### config.mk
export PLATFORM = asap7
export DESIGN_NAME = mux_seg7_scan
export DESIGN_NICKNAME = d
export VERILOG_FILES = /design/src/rtl/seg7_pkg.sv /design/src/rtl/seg7_decoder.sv /design/src/rtl/mux_seg7_scan.sv
export SDC_FILE = /design/constraint.sdc
export NUM_CORES = 1
export LEC_CHECK = 0
export BUFFER_PORTS_ARGS = -buffer_cell BUFx2_ASAP7_75t_R
export CORE_ASPECT_RATIO = 0.5
export CORE_MARGIN = 1.2
export CORE_UTILIZATION = 51
export CORNER = TC
export CTS_CLUSTER_DIAMETER = 15
export DETAILED_ROUTE_END_ITERATION = 7
export GPL_TIMING_DRIVEN = 0
export HOLD_SLACK_MARGIN = 2.0
export PLACE_DENSITY = 0.79
export SLEW_MARGIN = 5
export SYNTH_ARGS = -nofsm -noshare
export SYNTH_HDL_FRONTEND = slang
export SYNTH_HIERARCHICAL = 1
export SYNTH_MINIMUM_KEEP_SIZE = 0
export SYNTH_SLANG_ARGS = --single-unit
### constraint.sdc
# times in ps, capacitances in fF
create_clock -name clk -period 455 [get_ports clk]
set_input_delay 0 -clock clk [delete_from_list [all_inputs] [get_ports clk]]
set_output_delay 0 -clock clk [all_outputs]
set_load 1 [all_outputs]
### src/rtl/seg7_pkg.sv
// Shared segment encodings and display-mode state for the multiplexed 7-segment scanner.
package seg7_pkg;

    typedef enum logic {
        MANUAL = 1'b0,
        SCAN   = 1'b1
    } mode_state_e;

    // Active-high segment patterns, bit order {g,f,e,d,c,b,a}
    localparam logic [6:0] SEG_0     = 7'h3F;
    localparam logic [6:0] SEG_1     = 7'h06;
    localparam logic [6:0] SEG_2     = 7'h5B;
    localparam logic [6:0] SEG_3     = 7'h4F;
    localparam logic [6:0] SEG_4     = 7'h66;
    localparam logic [6:0] SEG_5     = 7'h6D;
    localparam logic [6:0] SEG_6     = 7'h7D;
    localparam logic [6:0] SEG_7     = 7'h07;
    localparam logic [6:0] SEG_8     = 7'h7F;
    localparam logic [6:0] SEG_9     = 7'h6F;
    localparam logic [6:0] SEG_A     = 7'h77;
    localparam logic [6:0] SEG_B     = 7'h7C;
    localparam logic [6:0] SEG_C     = 7'h39;
    localparam logic [6:0] SEG_D     = 7'h5E;
    localparam logic [6:0] SEG_E     = 7'h79;
    localparam logic [6:0] SEG_F     = 7'h71;
    localparam logic [6:0] SEG_BLANK = 7'h00;

endpackage

### src/rtl/seg7_decoder.sv
// Combinational hex nibble to active-high 7-segment pattern; output polarity is the caller's concern.
module seg7_decoder
    import seg7_pkg::*;
(
    input  logic [3:0] i_value,
    output logic [6:0] o_seg
);

    // Hex digit lookup
    always_comb begin
        o_seg = SEG_BLANK;
        case (i_value)
            4'h0:    o_seg = SEG_0;
            4'h1:    o_seg = SEG_1;
            4'h2:    o_seg = SEG_2;
            4'h3:    o_seg = SEG_3;
            4'h4:    o_seg = SEG_4;
            4'h5:    o_seg = SEG_5;
            4'h6:    o_seg = SEG_6;
            4'h7:    o_seg = SEG_7;
            4'h8:    o_seg = SEG_8;
            4'h9:    o_seg = SEG_9;
            4'hA:    o_seg = SEG_A;
            4'hB:    o_seg = SEG_B;
            4'hC:    o_seg = SEG_C;
            4'hD:    o_seg = SEG_D;
            4'hE:    o_seg = SEG_E;
            4'hF:    o_seg = SEG_F;
            default: o_seg = SEG_BLANK;
        endcase
    end

endmodule

### src/rtl/mux_seg7_scan.sv
// Channel mux + manual/scan FSM driving one registered 7-segment digit.
// Define SEG7_ACTIVE_LOW_EN to invert led7_out (including its reset value) for common-anode displays.
module mux_seg7_scan
    import seg7_pkg::*;
#(
    parameter int CH_NUM   = 5,
    parameter int DATA_W   = 3,
    parameter int SEL_W    = 3,
    parameter int PRESCALE = 4
) (
    input  logic                     clk,
    input  logic                     rst,
    input  logic [CH_NUM*DATA_W-1:0] data_in,
    input  logic [SEL_W-1:0]         sel,
    input  logic                     mode,
    output logic [6:0]               led7_out,
    output logic [SEL_W-1:0]         ch_out,
    output logic                     valid
);

    localparam int                CNT_W    = (PRESCALE > 1) ? $clog2(PRESCALE) : 1;
    localparam logic [CNT_W-1:0]  CNT_LAST = CNT_W'(PRESCALE - 1);
    localparam logic [SEL_W-1:0]  CH_LAST  = SEL_W'(CH_NUM - 1);
    localparam logic [SEL_W:0]    CH_LIMIT = (SEL_W + 1)'(CH_NUM);
`ifdef SEG7_ACTIVE_LOW_EN
    localparam logic [6:0]        POL_MASK = 7'h7F;
`else
    localparam logic [6:0]        POL_MASK = 7'h00;
`endif

    mode_state_e       r_state;
    mode_state_e       w_state_nxt;
    logic [CNT_W-1:0]  r_cnt;
    logic [CNT_W-1:0]  w_cnt_nxt;
    logic [SEL_W-1:0]  r_scan_ch;
    logic [SEL_W-1:0]  w_scan_ch_nxt;
    logic [SEL_W-1:0]  w_disp_ch;
    logic [DATA_W-1:0] w_ch_data;
    logic [3:0]        w_nibble;
    logic [6:0]        w_seg;
    logic              w_in_range;

    // FSM state register
    always_ff @(posedge clk) begin
        if (rst) begin
            r_state <= MANUAL;
        end else begin
            r_state <= w_state_nxt;
        end
    end

    // Next state, scan position and the channel to show on the coming edge
    always_comb begin
        w_state_nxt   = MANUAL;
        w_cnt_nxt     = '0;
        w_scan_ch_nxt = '0;
        w_disp_ch     = sel;
        if (mode) begin
            w_state_nxt = SCAN;
        end else begin
            w_state_nxt = MANUAL;
        end
        if (w_state_nxt == SCAN) begin
            // Entering scan restarts at channel 0 with a fresh prescale count
            if (r_state == SCAN) begin
                if (r_cnt == CNT_LAST) begin
                    w_cnt_nxt = '0;
                    if (r_scan_ch == CH_LAST) begin
                        w_scan_ch_nxt = '0;
                    end else begin
                        w_scan_ch_nxt = r_scan_ch + SEL_W'(1);
                    end
                end else begin
                    w_cnt_nxt     = r_cnt + CNT_W'(1);
                    w_scan_ch_nxt = r_scan_ch;
                end
            end else begin
                w_cnt_nxt     = '0;
                w_scan_ch_nxt = '0;
            end
            w_disp_ch = w_scan_ch_nxt;
        end else begin
            w_disp_ch = sel;
        end
    end

    // Channel data mux; out-of-range selects read as zero
    always_comb begin
        w_ch_data = '0;
        for (int k = 0; k < CH_NUM; k++) begin
            w_ch_data = (w_disp_ch == SEL_W'(k)) ? data_in[k*DATA_W +: DATA_W] : w_ch_data;
        end
        w_nibble   = 4'(w_ch_data);
        w_in_range = ({1'b0, w_disp_ch} < CH_LIMIT);
    end

    seg7_decoder u_decoder (
        .i_value (w_nibble),
        .o_seg   (w_seg)
    );

    // Scan counters and registered display outputs
    always_ff @(posedge clk) begin
        if (rst) begin
            r_cnt     <= '0;
            r_scan_ch <= '0;
            led7_out  <= SEG_BLANK ^ POL_MASK;
            ch_out    <= '0;
            valid     <= 1'b0;
        end else begin
            r_cnt     <= w_cnt_nxt;
            r_scan_ch <= w_scan_ch_nxt;
            ch_out    <= w_disp_ch;
            if (w_in_range) begin
                led7_out <= w_seg ^ POL_MASK;
                valid    <= 1'b1;
            end else begin
                led7_out <= SEG_BLANK ^ POL_MASK;
                valid    <= 1'b0;
            end
        end
    end

endmodule

### asap7_excerpts/config.mk
# From asap7/config.mk (excerpt)
# A value set with ?= is a default, which the design's own settings replace.
export DONT_USE_CELLS          = *x1p*_ASAP7* *xp*_ASAP7*
export DONT_USE_CELLS          += SDF* ICG*
export IO_PLACER_H             ?= M4
export IO_PLACER_V             ?= M5
export MIN_ROUTING_LAYER       ?= M2
export MIN_CLK_ROUTING_LAYER   ?= M4
export MAX_ROUTING_LAYER       ?= M7
### asap7_excerpts/tech.lef
# From asap7/lef/asap7_tech_1x_201209.lef (excerpt)
LAYER M2
  TYPE ROUTING ;
  DIRECTION HORIZONTAL ;
  WIDTH 0.018 ;
  PITCH 0.045 0.036 ;
END M2
LAYER M3
  TYPE ROUTING ;
  DIRECTION VERTICAL ;
  PITCH 0.036 ;
  WIDTH 0.018 ;
END M3
LAYER M4
  TYPE ROUTING ;
  DIRECTION HORIZONTAL ;
  PITCH 0.048 ;
  WIDTH 0.024 ;
END M4
LAYER M5
  TYPE ROUTING ;
  DIRECTION VERTICAL ;
  PITCH 0.048 ;
  WIDTH 0.024 ;
END M5
LAYER M6
  TYPE ROUTING ;
  DIRECTION HORIZONTAL ;
  PITCH 0.064 ;
  WIDTH 0.032 ;
END M6
LAYER M7
  TYPE ROUTING ;
  DIRECTION VERTICAL ;
  PITCH 0.064 ;
  WIDTH 0.032 ;
  TYPE ROUTING ;
  DIRECTION VERTICAL ;
END M7
# From asap7/lef/asap7sc7p5t_28_R_1x_220121a.lef (excerpt)
SITE asap7sc7p5t
  CLASS CORE ;
  SIZE 0.054 BY 0.270 ;
END asap7sc7p5t
### asap7_excerpts/setRC.tcl
# From asap7/setRC.tcl (excerpt)
# kohm/um and fF/um, for estimates until the routed wires are extracted.
set_layer_rc -layer M2 -resistance 4.62311E-02 -capacitance 1.84542E-01
set_layer_rc -layer M3 -resistance 3.63251E-02 -capacitance 1.53955E-01
set_layer_rc -layer M4 -resistance 2.03083E-02 -capacitance 1.89434E-01
set_layer_rc -layer M5 -resistance 1.93005E-02 -capacitance 1.71593E-01
set_layer_rc -layer M6 -resistance 1.18619E-02 -capacitance 1.76146E-01
set_layer_rc -layer M7 -resistance 1.25311E-02 -capacitance 1.47030E-01
set_wire_rc -signal -resistance 3.23151E-02 -capacitance 1.73323E-01
set_wire_rc -clock -resistance 5.13971E-02 -capacitance 1.44549E-01
### asap7_excerpts/cells.lib
/* Parts of the Liberty data used for synthesis and timing (excerpt, values as in the source). It
   holds, for a selection of cell families, the type with the most total area after synthesis (run
   1). Some cells of the worst setup path after synthesis (run 1) are included. Some of that path's
   arcs have their delay table, with only the index points near the path's slews and loads. Where
   several tables fit an arc's edges, the slowest sets its delay; tables that set no delay on this
   path are left out. Further tables are examples, with their first few index points only. Units and
   nominal conditions, the same in each file, are given once. Other cells, attributes and tables are
   omitted. */
/* asap7/lib/NLDM/asap7sc7p5t_AO_RVT_TT_nldm_211120.lib.gz */
library (asap7sc7p5t_AO_RVT_TT_nldm_211120) {
  delay_model : table_lookup;
  capacitive_load_unit (1,ff);
  leakage_power_unit : "1pW";
  time_unit : "1ps";
  voltage_unit : "1V";
  nom_temperature : 25;
  nom_voltage : 0.7;
  operating_conditions (PVT_0P7V_25C) {
    process : 1;
    temperature : 25;
    voltage : 0.7;
  }
  lu_table_template (delay_template_7x7_x1) {
    variable_1 : input_net_transition;
    variable_2 : total_output_net_capacitance;
  }
  cell (AO21x1_ASAP7_75t_R) {
    area : 0.08748;
    pin (Y) {
      direction : output;
      function : "(A1 * A2) + (B)";
      max_capacitance : 46.08;
      timing () {
        related_pin : "A2";
        timing_sense : positive_unate;
        timing_type : combinational;
        cell_fall (delay_template_7x7_x1) {
          index_1 ("5, 10, 20");
          index_2 ("0.72, 1.44");
          values ( \
            "18.8993, 21.9158", \
            "20.3209, 23.341", \
            "23.3386, 26.3504" \
          );
        }
      }
    }
    pin (A1) {
      direction : input;
      capacitance : 0.556025;
    }
    pin (A2) {
      direction : input;
      capacitance : 0.57002;
    }
    pin (B) {
      direction : input;
      capacitance : 0.570737;
    }
  }
}
/* asap7/lib/NLDM/asap7sc7p5t_INVBUF_RVT_TT_nldm_220122.lib.gz */
library (asap7sc7p5t_INVBUF_RVT_TT_nldm_211120) {
  cell (INVx1_ASAP7_75t_R) {
    area : 0.04374;
    leakage_power () {
      value : 51.1588;
    }
    pin (Y) {
      direction : output;
      function : "!A";
      max_capacitance : 46.08;
    }
    pin (A) {
      direction : input;
      capacitance : 0.619928;
    }
  }
}
/* asap7/lib/NLDM/asap7sc7p5t_OA_RVT_TT_nldm_211120.lib.gz */
library (asap7sc7p5t_OA_RVT_TT_nldm_211120) {
  lu_table_template (delay_template_7x7_x1) {
    variable_1 : input_net_transition;
    variable_2 : total_output_net_capacitance;
  }
  cell (OA21x2_ASAP7_75t_R) {
    area : 0.10206;
    pin (Y) {
      direction : output;
      function : "(A1 * B) + (A2 * B)";
      max_capacitance : 92.16;
      timing () {
        related_pin : "A2";
        timing_sense : positive_unate;
        timing_type : combinational;
        cell_fall (delay_template_7x7_x1) {
          index_1 ("10, 20, 40, 80");
          index_2 ("1.44, 2.88");
          values ( \
            "25.1128, 28.5773", \
            "28.2634, 31.7266", \
            "34.282, 37.7652", \
            "42.9291, 46.6267" \
          );
        }
      }
    }
    pin (A1) {
      direction : input;
      capacitance : 0.554684;
    }
    pin (A2) {
      direction : input;
      capacitance : 0.584891;
    }
    pin (B) {
      direction : input;
      capacitance : 0.572654;
    }
  }
}
/* asap7/lib/NLDM/asap7sc7p5t_SEQ_RVT_TT_nldm_220123.lib */
library (asap7sc7p5t_SEQ_RVT_TT_nldm_220123) {
  lu_table_template (delay_template_7x7) {
    variable_1 : input_net_transition;
    variable_2 : total_output_net_capacitance;
  }
  power_lut_template (passive_power_template_7x1) {
    variable_1 : input_transition_time;
  }
  cell (DFFHQNx1_ASAP7_75t_R) {
    area : 0.2916;
    leakage_power () {
      value : 229.737;
    }
    pin (QN) {
      direction : output;
      function : "IQN";
      max_capacitance : 46.08;
      timing () {
        related_pin : "CLK";
        timing_sense : non_unate;
        timing_type : rising_edge;
        cell_fall (delay_template_7x7) {
          index_1 ("5, 10");
          index_2 ("0.72, 1.44");
          values ( \
            "45.3965, 50.6291", \
            "47.1353, 52.3665" \
          );
        }
      }
    }
    pin (CLK) {
      direction : input;
      capacitance : 0.474736;
      internal_power () {
        when : "(!D * !QN)";
        fall_power (passive_power_template_7x1) {
          index_1 ("5, 10");
          values ( \
            "0.573837, 0.570405" \
          );
        }
      }
    }
    pin (D) {
      direction : input;
      capacitance : 0.558822;
    }
    ff (IQN,IQNN) {
      clocked_on : "CLK";
      next_state : "!D";
    }
  }
}
/* asap7/lib/NLDM/asap7sc7p5t_SIMPLE_RVT_TT_nldm_211120.lib.gz */
library (asap7sc7p5t_SIMPLE_RVT_TT_nldm_211120) {
  lu_table_template (delay_template_7x7_x1) {
    variable_1 : input_net_transition;
    variable_2 : total_output_net_capacitance;
  }
  power_lut_template (power_template_7x7_x1) {
    variable_1 : input_transition_time;
    variable_2 : total_output_net_capacitance;
  }
  cell (NOR2x1_ASAP7_75t_R) {
    area : 0.08748;
    leakage_power () {
      value : 82.0628;
    }
    pin (Y) {
      direction : output;
      function : "(!A * !B)";
      max_capacitance : 46.08;
      internal_power () {
        related_pin : "B";
        rise_power (power_template_7x7_x1) {
          index_1 ("5, 10");
          index_2 ("0.72, 1.44, 2.88");
          values ( \
            "0.228081, 0.232551, 0.235763", \
            "0.22085, 0.227728, 0.229636" \
          );
        }
      }
    }
    pin (A) {
      direction : input;
      capacitance : 1.00136;
    }
    pin (B) {
      direction : input;
      capacitance : 1.01718;
    }
  }
  cell (OR2x6_ASAP7_75t_R) {
    area : 0.17496;
    pin (Y) {
      direction : output;
      function : "(A) + (B)";
      max_capacitance : 184.32;
      timing () {
        related_pin : "A";
        timing_sense : positive_unate;
        timing_type : combinational;
        cell_fall (delay_template_7x7_x1) {
          index_1 ("20, 40, 80");
          index_2 ("2.88, 5.76");
          values ( \
            "29.6756, 32.5145", \
            "36.1893, 39.0127", \
            "45.9048, 48.8801" \
          );
        }
      }
    }
    pin (A) {
      direction : input;
      capacitance : 1.01676;
    }
    pin (B) {
      direction : input;
      capacitance : 1.00292;
    }
  }
  cell (OR3x1_ASAP7_75t_R) {
    area : 0.08748;
    leakage_power () {
      value : 98.7865;
    }
    pin (Y) {
      direction : output;
      function : "(A) + (B) + (C)";
      max_capacitance : 46.08;
    }
    pin (A) {
      direction : input;
      capacitance : 0.591509;
    }
    pin (B) {
      direction : input;
      capacitance : 0.553062;
    }
    pin (C) {
      direction : input;
      capacitance : 0.553348;
    }
  }
  cell (XNOR2x1_ASAP7_75t_R) {
    area : 0.17496;
    pin (Y) {
      direction : output;
      function : "(A * B) + (!A * !B)";
      max_capacitance : 46.08;
      timing () {
        related_pin : "B";
        timing_sense : positive_unate;
        timing_type : combinational;
        when : "A";
        cell_fall (delay_template_7x7_x1) {
          index_1 ("5, 10, 20, 40");
          index_2 ("1.44, 2.88");
          values ( \
            "19.8004, 24.2503", \
            "21.5968, 26.0556", \
            "25.1206, 29.5674", \
            "30.9651, 35.5032" \
          );
        }
      }
    }
    pin (A) {
      direction : input;
      capacitance : 1.51956;
    }
    pin (B) {
      direction : input;
      capacitance : 1.51635;
    }
  }
}
-- The excerpt's cells in the synthesized netlist (run 1)
- instances and area (library cell ; count ; total area (um2)):
    DFFHQNx1 ; 17 ; 4.957
    NOR2x1 ; 13 ; 1.137
    INVx1 ; 24 ; 1.050
    OR3x1 ; 11 ; 0.962
    AO21x1 ; 9 ; 0.787
    OA21x2 ; 7 ; 0.714
    OR2x6 ; 1 ; 0.175
    XNOR2x1 ; 1 ; 0.175
    other types (24) ; 58 ; 6.546
    total ; 141 ; 16.505

-- Slew, load and delay along the worst setup path after synthesis (run 1)
Ideal clock, no wire load.
- kind: flip-flop to flip-flop
- launch clock arrival: 0.0 ps
- arcs (library cell ; arc ; edge in and out ; input slew (ps) ; load (fF) ; cell delay (ps) ; output arrival (ps)):
    DFFHQNx1 ; CLK -> QN ; rise -> fall ; 0.0 ; 1.20 ; 47.2 ; 47.2
    BUFx6f ; A -> Y ; fall -> fall ; 22.9 ; 4.96 ; 23.7 ; 70.9
    OR3x1 ; B -> Y ; fall -> fall ; 10.6 ; 1.52 ; 32.6 ; 103.5
    XNOR2x1 ; B -> Y ; fall -> fall ; 17.8 ; 1.82 ; 25.5 ; 129.0
    OA21x2 ; A2 -> Y ; fall -> fall ; 20.6 ; 1.20 ; 27.9 ; 156.9
    BUFx6f ; A -> Y ; fall -> fall ; 10.6 ; 9.42 ; 22.5 ; 179.4
    BUFx12f ; A -> Y ; fall -> fall ; 15.4 ; 6.10 ; 20.1 ; 199.6
    AO21x1 ; A2 -> Y ; fall -> fall ; 8.8 ; 0.47 ; 19.0 ; 218.5
    AO221x1 ; A1 -> Y ; fall -> fall ; 8.3 ; 5.27 ; 47.6 ; 266.2
    OR2x6 ; A -> Y ; fall -> fall ; 41.5 ; 4.26 ; 37.9 ; 304.1
    OR3x1 ; C -> Y ; fall -> fall ; 13.6 ; 0.40 ; 28.2 ; 332.3
    OA211x2 ; C -> Y ; fall -> fall ; 9.8 ; 0.47 ; 35.8 ; 368.1
    AND2x2 ; A -> Y ; fall -> fall ; 12.3 ; 0.56 ; 20.6 ; 388.7
- arrival time: 388.7 ps
- data required time: 449.4 ps
- setup slack: 60.7 ps

==> results.yml, run 1 <==
sta:
  tns_ps: 0
  rsz0062_at_grt: "false"
  relSlewSlack: 0.819
  slew_viol_final: 0
  fmax_mhz: 2420
  worst_pin_slew_ps: 58.0
  finalSetupViolCount: 0
  finalCriticalPeriod_ps: 413
  worst_clock_skew_ps: 4.34
  hold_viol_final: 0
  worst_slack_ps: 41.6
  fin_crit_sh: 0.908
worst_setup_path:
  arrival_ps: 457
  required_ps: 498
  crit_path_start_kind: "flip-flop"
  path_buf_inv: 3
  worstSetupPathType: "reg2reg"
  cp_max_fo: 10
  endpoint_kind: "flip-flop"
  crit_path_max_incr_delay_ps: 57
  path_cells: "BUFx6f, OR3x1, XNOR2x1, OA21x2, BUFx6f, BUFx12f, AO21x1, AO221x1, OR2x6, OR3x1, OA211x2, AND2x2"
  critPathTopFamily: "compound AO/OA/AOI/OAI gates"
  worst_path_max_delay_cell: "DFFHQNx1"
global_route:
  grt_pass1_wl_microns: 464
  grt_pass1_vias: 1212
  grt-ovfl-total: 0
  track_usage: 0.0519
  grt_start_max_net_pins: 11
power_and_ir_drop:
  vdd_ir_drop_max_mv: 1.33
  p_comb_frac: 0.335
  leakage_nw: 17.6
  p_sw_w: 0.0000311
  swShare: 0.290
  sequentialPowerShare: 0.451
  power.internal_w: 0.0000763
  clockPowerShare: 0.214
  power.density_nw_per_um2: 5260
  total_power_w: 0.000107
floorplan:
  initial_core_util: 0.546
  io_pins: 32
  core_sq_um: 30.2
  rows: 14
  die_h_microns: 6.42
  die_x_microns: 10.4
  die-area_sq_um: 67.1
cts:
  cts_max_level: 1
  cts_buffer_depth: 2
  root_buffer: "BUFx2"
  cts_setup_buffers: 0
  cts_sinks: 17
  clk_pin_slew_ps: 31
  clock_latency_ps: 45
  cts_tree: "built"
  numCtsBuffers: 3
run_status:
  status: "complete, no violations"
drt:
  drtAntennaViolNets: 0
  vias_per_cell: 5.86
  vias: 1253
  drc: 0
  drt_first_pass_iters: 2
  drtIter0Drc: 20
  wire_per_inst_microns: 1.23
  drt_wl_total_microns: 263
synthesis:
  yosys-top-cells-count: "INVx1 (24), DFFHQNx1 (17), NOR2x1 (13)"
  synth_area_leader_cell: "DFFHQNx1"
  yosys.area.top_type_share: 0.300
  synthFlopType: "DFFHQNx1"
  synth_area_leaders: "DFFHQNx1 (30%), NOR2x1 (6.9%), INVx1 (6.4%)"
  yosysMostFrequentCell: "INVx1"
  syn_avg_cell_area_sq_um: 0.117
  synth-seq-area-share: 0.300
  synth_seq_cells: 17
  synth.distinct_cells: 32
  synth_warnings: 33
  syn_inst: 141
  netlist_area_sq_um: 16.5
  synth-async-reset-ratio: 0
min_path:
  hold_class: "in2reg"
finish:
  diodes: 0
  drive_above_1_share: 0.419
  fin_cells: 214
  num-nets-final: 208
  area_growth_pct: 23.8
place:
  post-place-ws_ps: 48.8
  port_buffers: 30
  place_inst: 205
  place.gp.congestion: 0.557
  place_hpwl_microns: 218
flow_run:
  maxCapViolCount: 0
[routing by layer]
| layer | global-route usage | routed length, microns | part of all wire |
|---|---|---|---|
| M3 | 0.102 | 121 | 0.46 |
| M6 | 0 | 0 | 0 |
| M7 | 0 | 0 | 0 |
| M2 | 0.0959 | 97 | 0.37 |
| M4 | 0.0262 | 16 | 0.061 |
| M5 | 0.0319 | 27 | 0.10 |
[timing repair]
action,4_1_cts,5_1_grt
endpoints found under the hold margin,17,0
hold buffers,5,0
resized for setup,0,0
[sequential cells by signal, indices dropped and copies added (netlist names)]
| signal | cells |
|---|---|
| r_cnt | 2 |
| led7_out | 7 |
| valid | 1 |
| r_state | 1 |
| ch_out | 3 |
| r_scan_ch | 3 |
[worst paths after layout]
| kind | startpoint | slack, ps | cells after the start | end |
|---|---|---|---|---|
| hold reg to reg | r_cnt[0]$_SDFF_PP0_ | 74 | 2 | r_cnt[0]$_SDFF_PP0_ |
| hold / removal | mode | 3 | 4 | r_scan_ch[1]$_SDFF_PP0_ |
| setup reg to reg | r_scan_ch[0]$_SDFF_PP0_ | 42 | 12 | led7_out[0]$_SDFF_PP0_ |
| setup / recovery | r_scan_ch[0]$_SDFF_PP0_ | 42 | 12 | led7_out[0]$_SDFF_PP0_ |
[final cells by class]
cell class | count | area, sq um
flip-flops and latches | 17 | 4.96
plain buffers | 8 | 1.20
tie cells | 7 | 0.306
clock buffers | 4 | 0.292
multi-input cells | 88 | 9.03
repair buffers | 35 | 2.55
well taps | 28 | 0.816
fillers | 179 | 9.78
inverters | 27 | 1.28
[logic make-up (layout without fill, tap and decap cells)]
kind of cell,Yosys count,count (layout),share of synthesized area
XOR/XNOR,3,3,0.0300
AO/OA/AOI/OAI,29,29,0.193
AND/OR/NAND/NOR,55,55,0.314
flip-flops,17,17,0.300
adder cells (fa/ha/maj),1,1,0.00883
other,1,7,0.00265
buffers and inverters,35,74,0.150
[stage by stage]
stage,hold WS [ps],cell area (sq um),utilization
after global placement,21.2,19.8,0.654
after detailed placement,21.6,19.8,0.654
after floorplan,3.56,16.8,-
final,2.66,20.4,0.676
after global routing,5.28,20.4,0.676
after CTS,3.09,20.4,0.676
[cells in the final DEF (no fill, tap or decap), types with 5 or more instances in the layout]
master / count
DFFHQNx1: 17
AND4x1: 5
NAND2x1: 8
OA211x2: 5
OA21x2: 7
NOR2x1: 13
BUFx6f: 5
OR3x1: 11
BUFx2: 39
INVx1: 24
AND2x2: 9
TIELOx1: 7
AO21x1: 9
[worst register-to-register path, stage delays in order (launching register included)]
cell and delay, ps:
DFFHQNx1 57, BUFx6f 24, OR3x1 34, XNOR2x1 26, OA21x2 28, BUFx6f 22
BUFx12f 24, AO21x1 20, AO221x1 49, OR2x6 40, OR3x1 29, OA211x2 36
AND2x2 21
[power groups by stage]
stage          registers [W]  clock network (W)  logic (W)
6_report           0.0000484          0.0000230  0.0000360
5_1_grt            0.0000486          0.0000244  0.0000382
4_1_cts            0.0000485          0.0000231  0.0000362
3_5_place_dp       0.0000503                  0  0.0000355
3_3_place_gp       0.0000503                  0  0.0000352
2_1_floorplan      0.0000502                  0  0.0000277
(Power assumes the default switching activity.)
==> run 2, diff against run 1 <==
- CORE_MARGIN: 1.2 -> 3
- clock period: 455 -> 510 ps (I/O delays scaled with it)
==> run 2 against run 1 <==
  * Global-route usage is 2.3 points lower
  * Sequential share of layout area fell by 0.086 points
  * Clock skew decreased by 0.071 ps
  * Clock power fell by 11%
  * Cell count up 0.47%
  * Largest cell class unchanged
  * Critical path type unchanged
==> results.yml, run 2 (synthesis gave the netlist of run 1 again) <==
min_path:
  hold_class: "in2reg"
finish:
  fillers: 188
  regMostFlops: "led7_out"
  drive_above_1_share: 0.422
  num-nets-final: 209
  final_common_cell: "BUFx2"
  mostFrequentLayoutCells: "BUFx2 (40), INVx1 (24), DFFHQNx1 (17)"
  area_growth_pct: 24.2
  seq_area_sq_um: 4.96
  multiInputGateArea_sq_um: 9.03
  reg_top3: "led7_out x7, ch_out x3, r_scan_ch x3"
  largest_reg_flops: 7
  final_core_util: 0.679
  diodes: 0
drt:
  drt-m2-wl_microns: 94
  drt_wl_total_microns: 329
  drt_first_pass_iters: 2
  drtIter0Drc: 31
  dr_wl_m4_microns: 29
  wire_per_inst_microns: 1.53
  vias: 1268
  vias_per_cell: 5.90
  drc: 0
  drtAntennaViolNets: 0
  wl_m3_microns: 149
worst_setup_path:
  arrival_ps: 456
  crit_path_start_kind: "flip-flop"
  cp_max_fo: 10
  endpoint_kind: "flip-flop"
  worstSetupPathType: "reg2reg"
  required_ps: 553
global_route:
  grt_pass1_vias: 1208
  grt_pass1_wl_microns: 523
  grt_start_max_net_pins: 11
  track_usage: 0.0291
  grt-ovfl-total: 0
sta:
  fin_crit_sh: 0.809
  relSlewSlack: 0.816
  rsz0062_at_grt: "false"
  hold_viol_final: 0
  finalCriticalPeriod_ps: 413
  fmax_mhz: 2420
  slew_viol_final: 0
  finalSetupViolCount: 0
  worst_clock_skew_ps: 4.27
  tns_ps: 0
  worst_pin_slew_ps: 58.8
floorplan:
  rows: 14
  io_pins: 32
  die_h_microns: 10.0
  initial_core_util: 0.546
  core_sq_um: 30.2
  die_x_microns: 14.0
  die-area_sq_um: 141
power_and_ir_drop:
  vdd_ir_drop_max_mv: 1.19
  leakage_nw: 17.7
  power.density_nw_per_um2: 4680
place:
  place.gp.congestion: 0.560
  place_hpwl_microns: 283
  port_buffers: 30
cts:
  cts_sinks: 17
  numCtsBuffers: 3
  cts_max_level: 1
  root_buffer: "BUFx2"
  cts_buffer_depth: 2
  clk_pin_slew_ps: 31
  cts_setup_buffers: 0
  cts_tree: "built"
  clock_latency_ps: 45
flow_run:
  maxCapViolCount: 0
run_status:
  status: "complete, no violations"
==> run 2: final timing paths <==
check | start | slack (ps) | to | depth (start not counted)
setup / recovery | r_scan_ch[0]$_SDFF_PP0_ | 97 | led7_out[0]$_SDFF_PP0_ | 12
hold / removal | mode | 4 | r_scan_ch[1]$_SDFF_PP0_ | 4
setup reg to reg | r_scan_ch[0]$_SDFF_PP0_ | 97 | led7_out[0]$_SDFF_PP0_ | 12
hold reg to reg | r_cnt[0]$_SDFF_PP0_ | 74 | r_cnt[0]$_SDFF_PP0_ | 2
==> run 2: critical path, cell delays in order (launching register included) <==
cell,delay [ps]
DFFHQNx1,57
BUFx6f,24
OR3x1,33
XNOR2x1,26
OA21x2,29
BUFx6f,23
BUFx12f,21
AO21x1,19
AO221x1,49
OR2x6,40
OR3x1,29
OA211x2,36
AND2x2,21
==> run 2: per-layer routing <==
layer / part of all wire / GRT usage
M3: 0.45 / 0.0558
M5: 0.17 / 0.0267
M6: 0 / 0
M7: 0 / 0
M2: 0.29 / 0.0426
M4: 0.088 / 0.0196
==> run 2: cell type report <==
type                    instances  area share
flip-flops and latches         17       0.242
inverters                      27      0.0626
multi-input cells              88       0.440
well taps                      28      0.0398
plain buffers                   8      0.0583
clock buffers                   4      0.0142
tie cells                       7      0.0149
repair buffers                 36       0.128
==> run 2: power breakdown <==
part | total (W) | internal (W) | switching (W)
logic | 0.0000323 | 0.0000178 | 0.0000145
clock network | 0.0000205 | 0.00000801 | 0.0000125
registers | 0.0000432 | 0.0000423 | 0.000000905
==> run 2: through the flow <==
stage	setup slack [ps]	area [sq um]	hold slack (ps)	total power [W]	std cells
after global routing	87.6	20.5	3.29	0.0000992	215
after floorplan	116	16.8	3.56	0.0000695	147
after detailed placement	104	19.8	21.7	0.0000768	205
after CTS	98.6	20.5	2.96	0.0000967	215
after global placement	106	19.8	21.3	0.0000765	205
final	97.3	20.5	3.68	0.0000960	215
==> run 2: repair_timing <==
action	CTS	global route
hold endpoints to repair	17	0
hold buffers	6	0
resized for setup	0	0
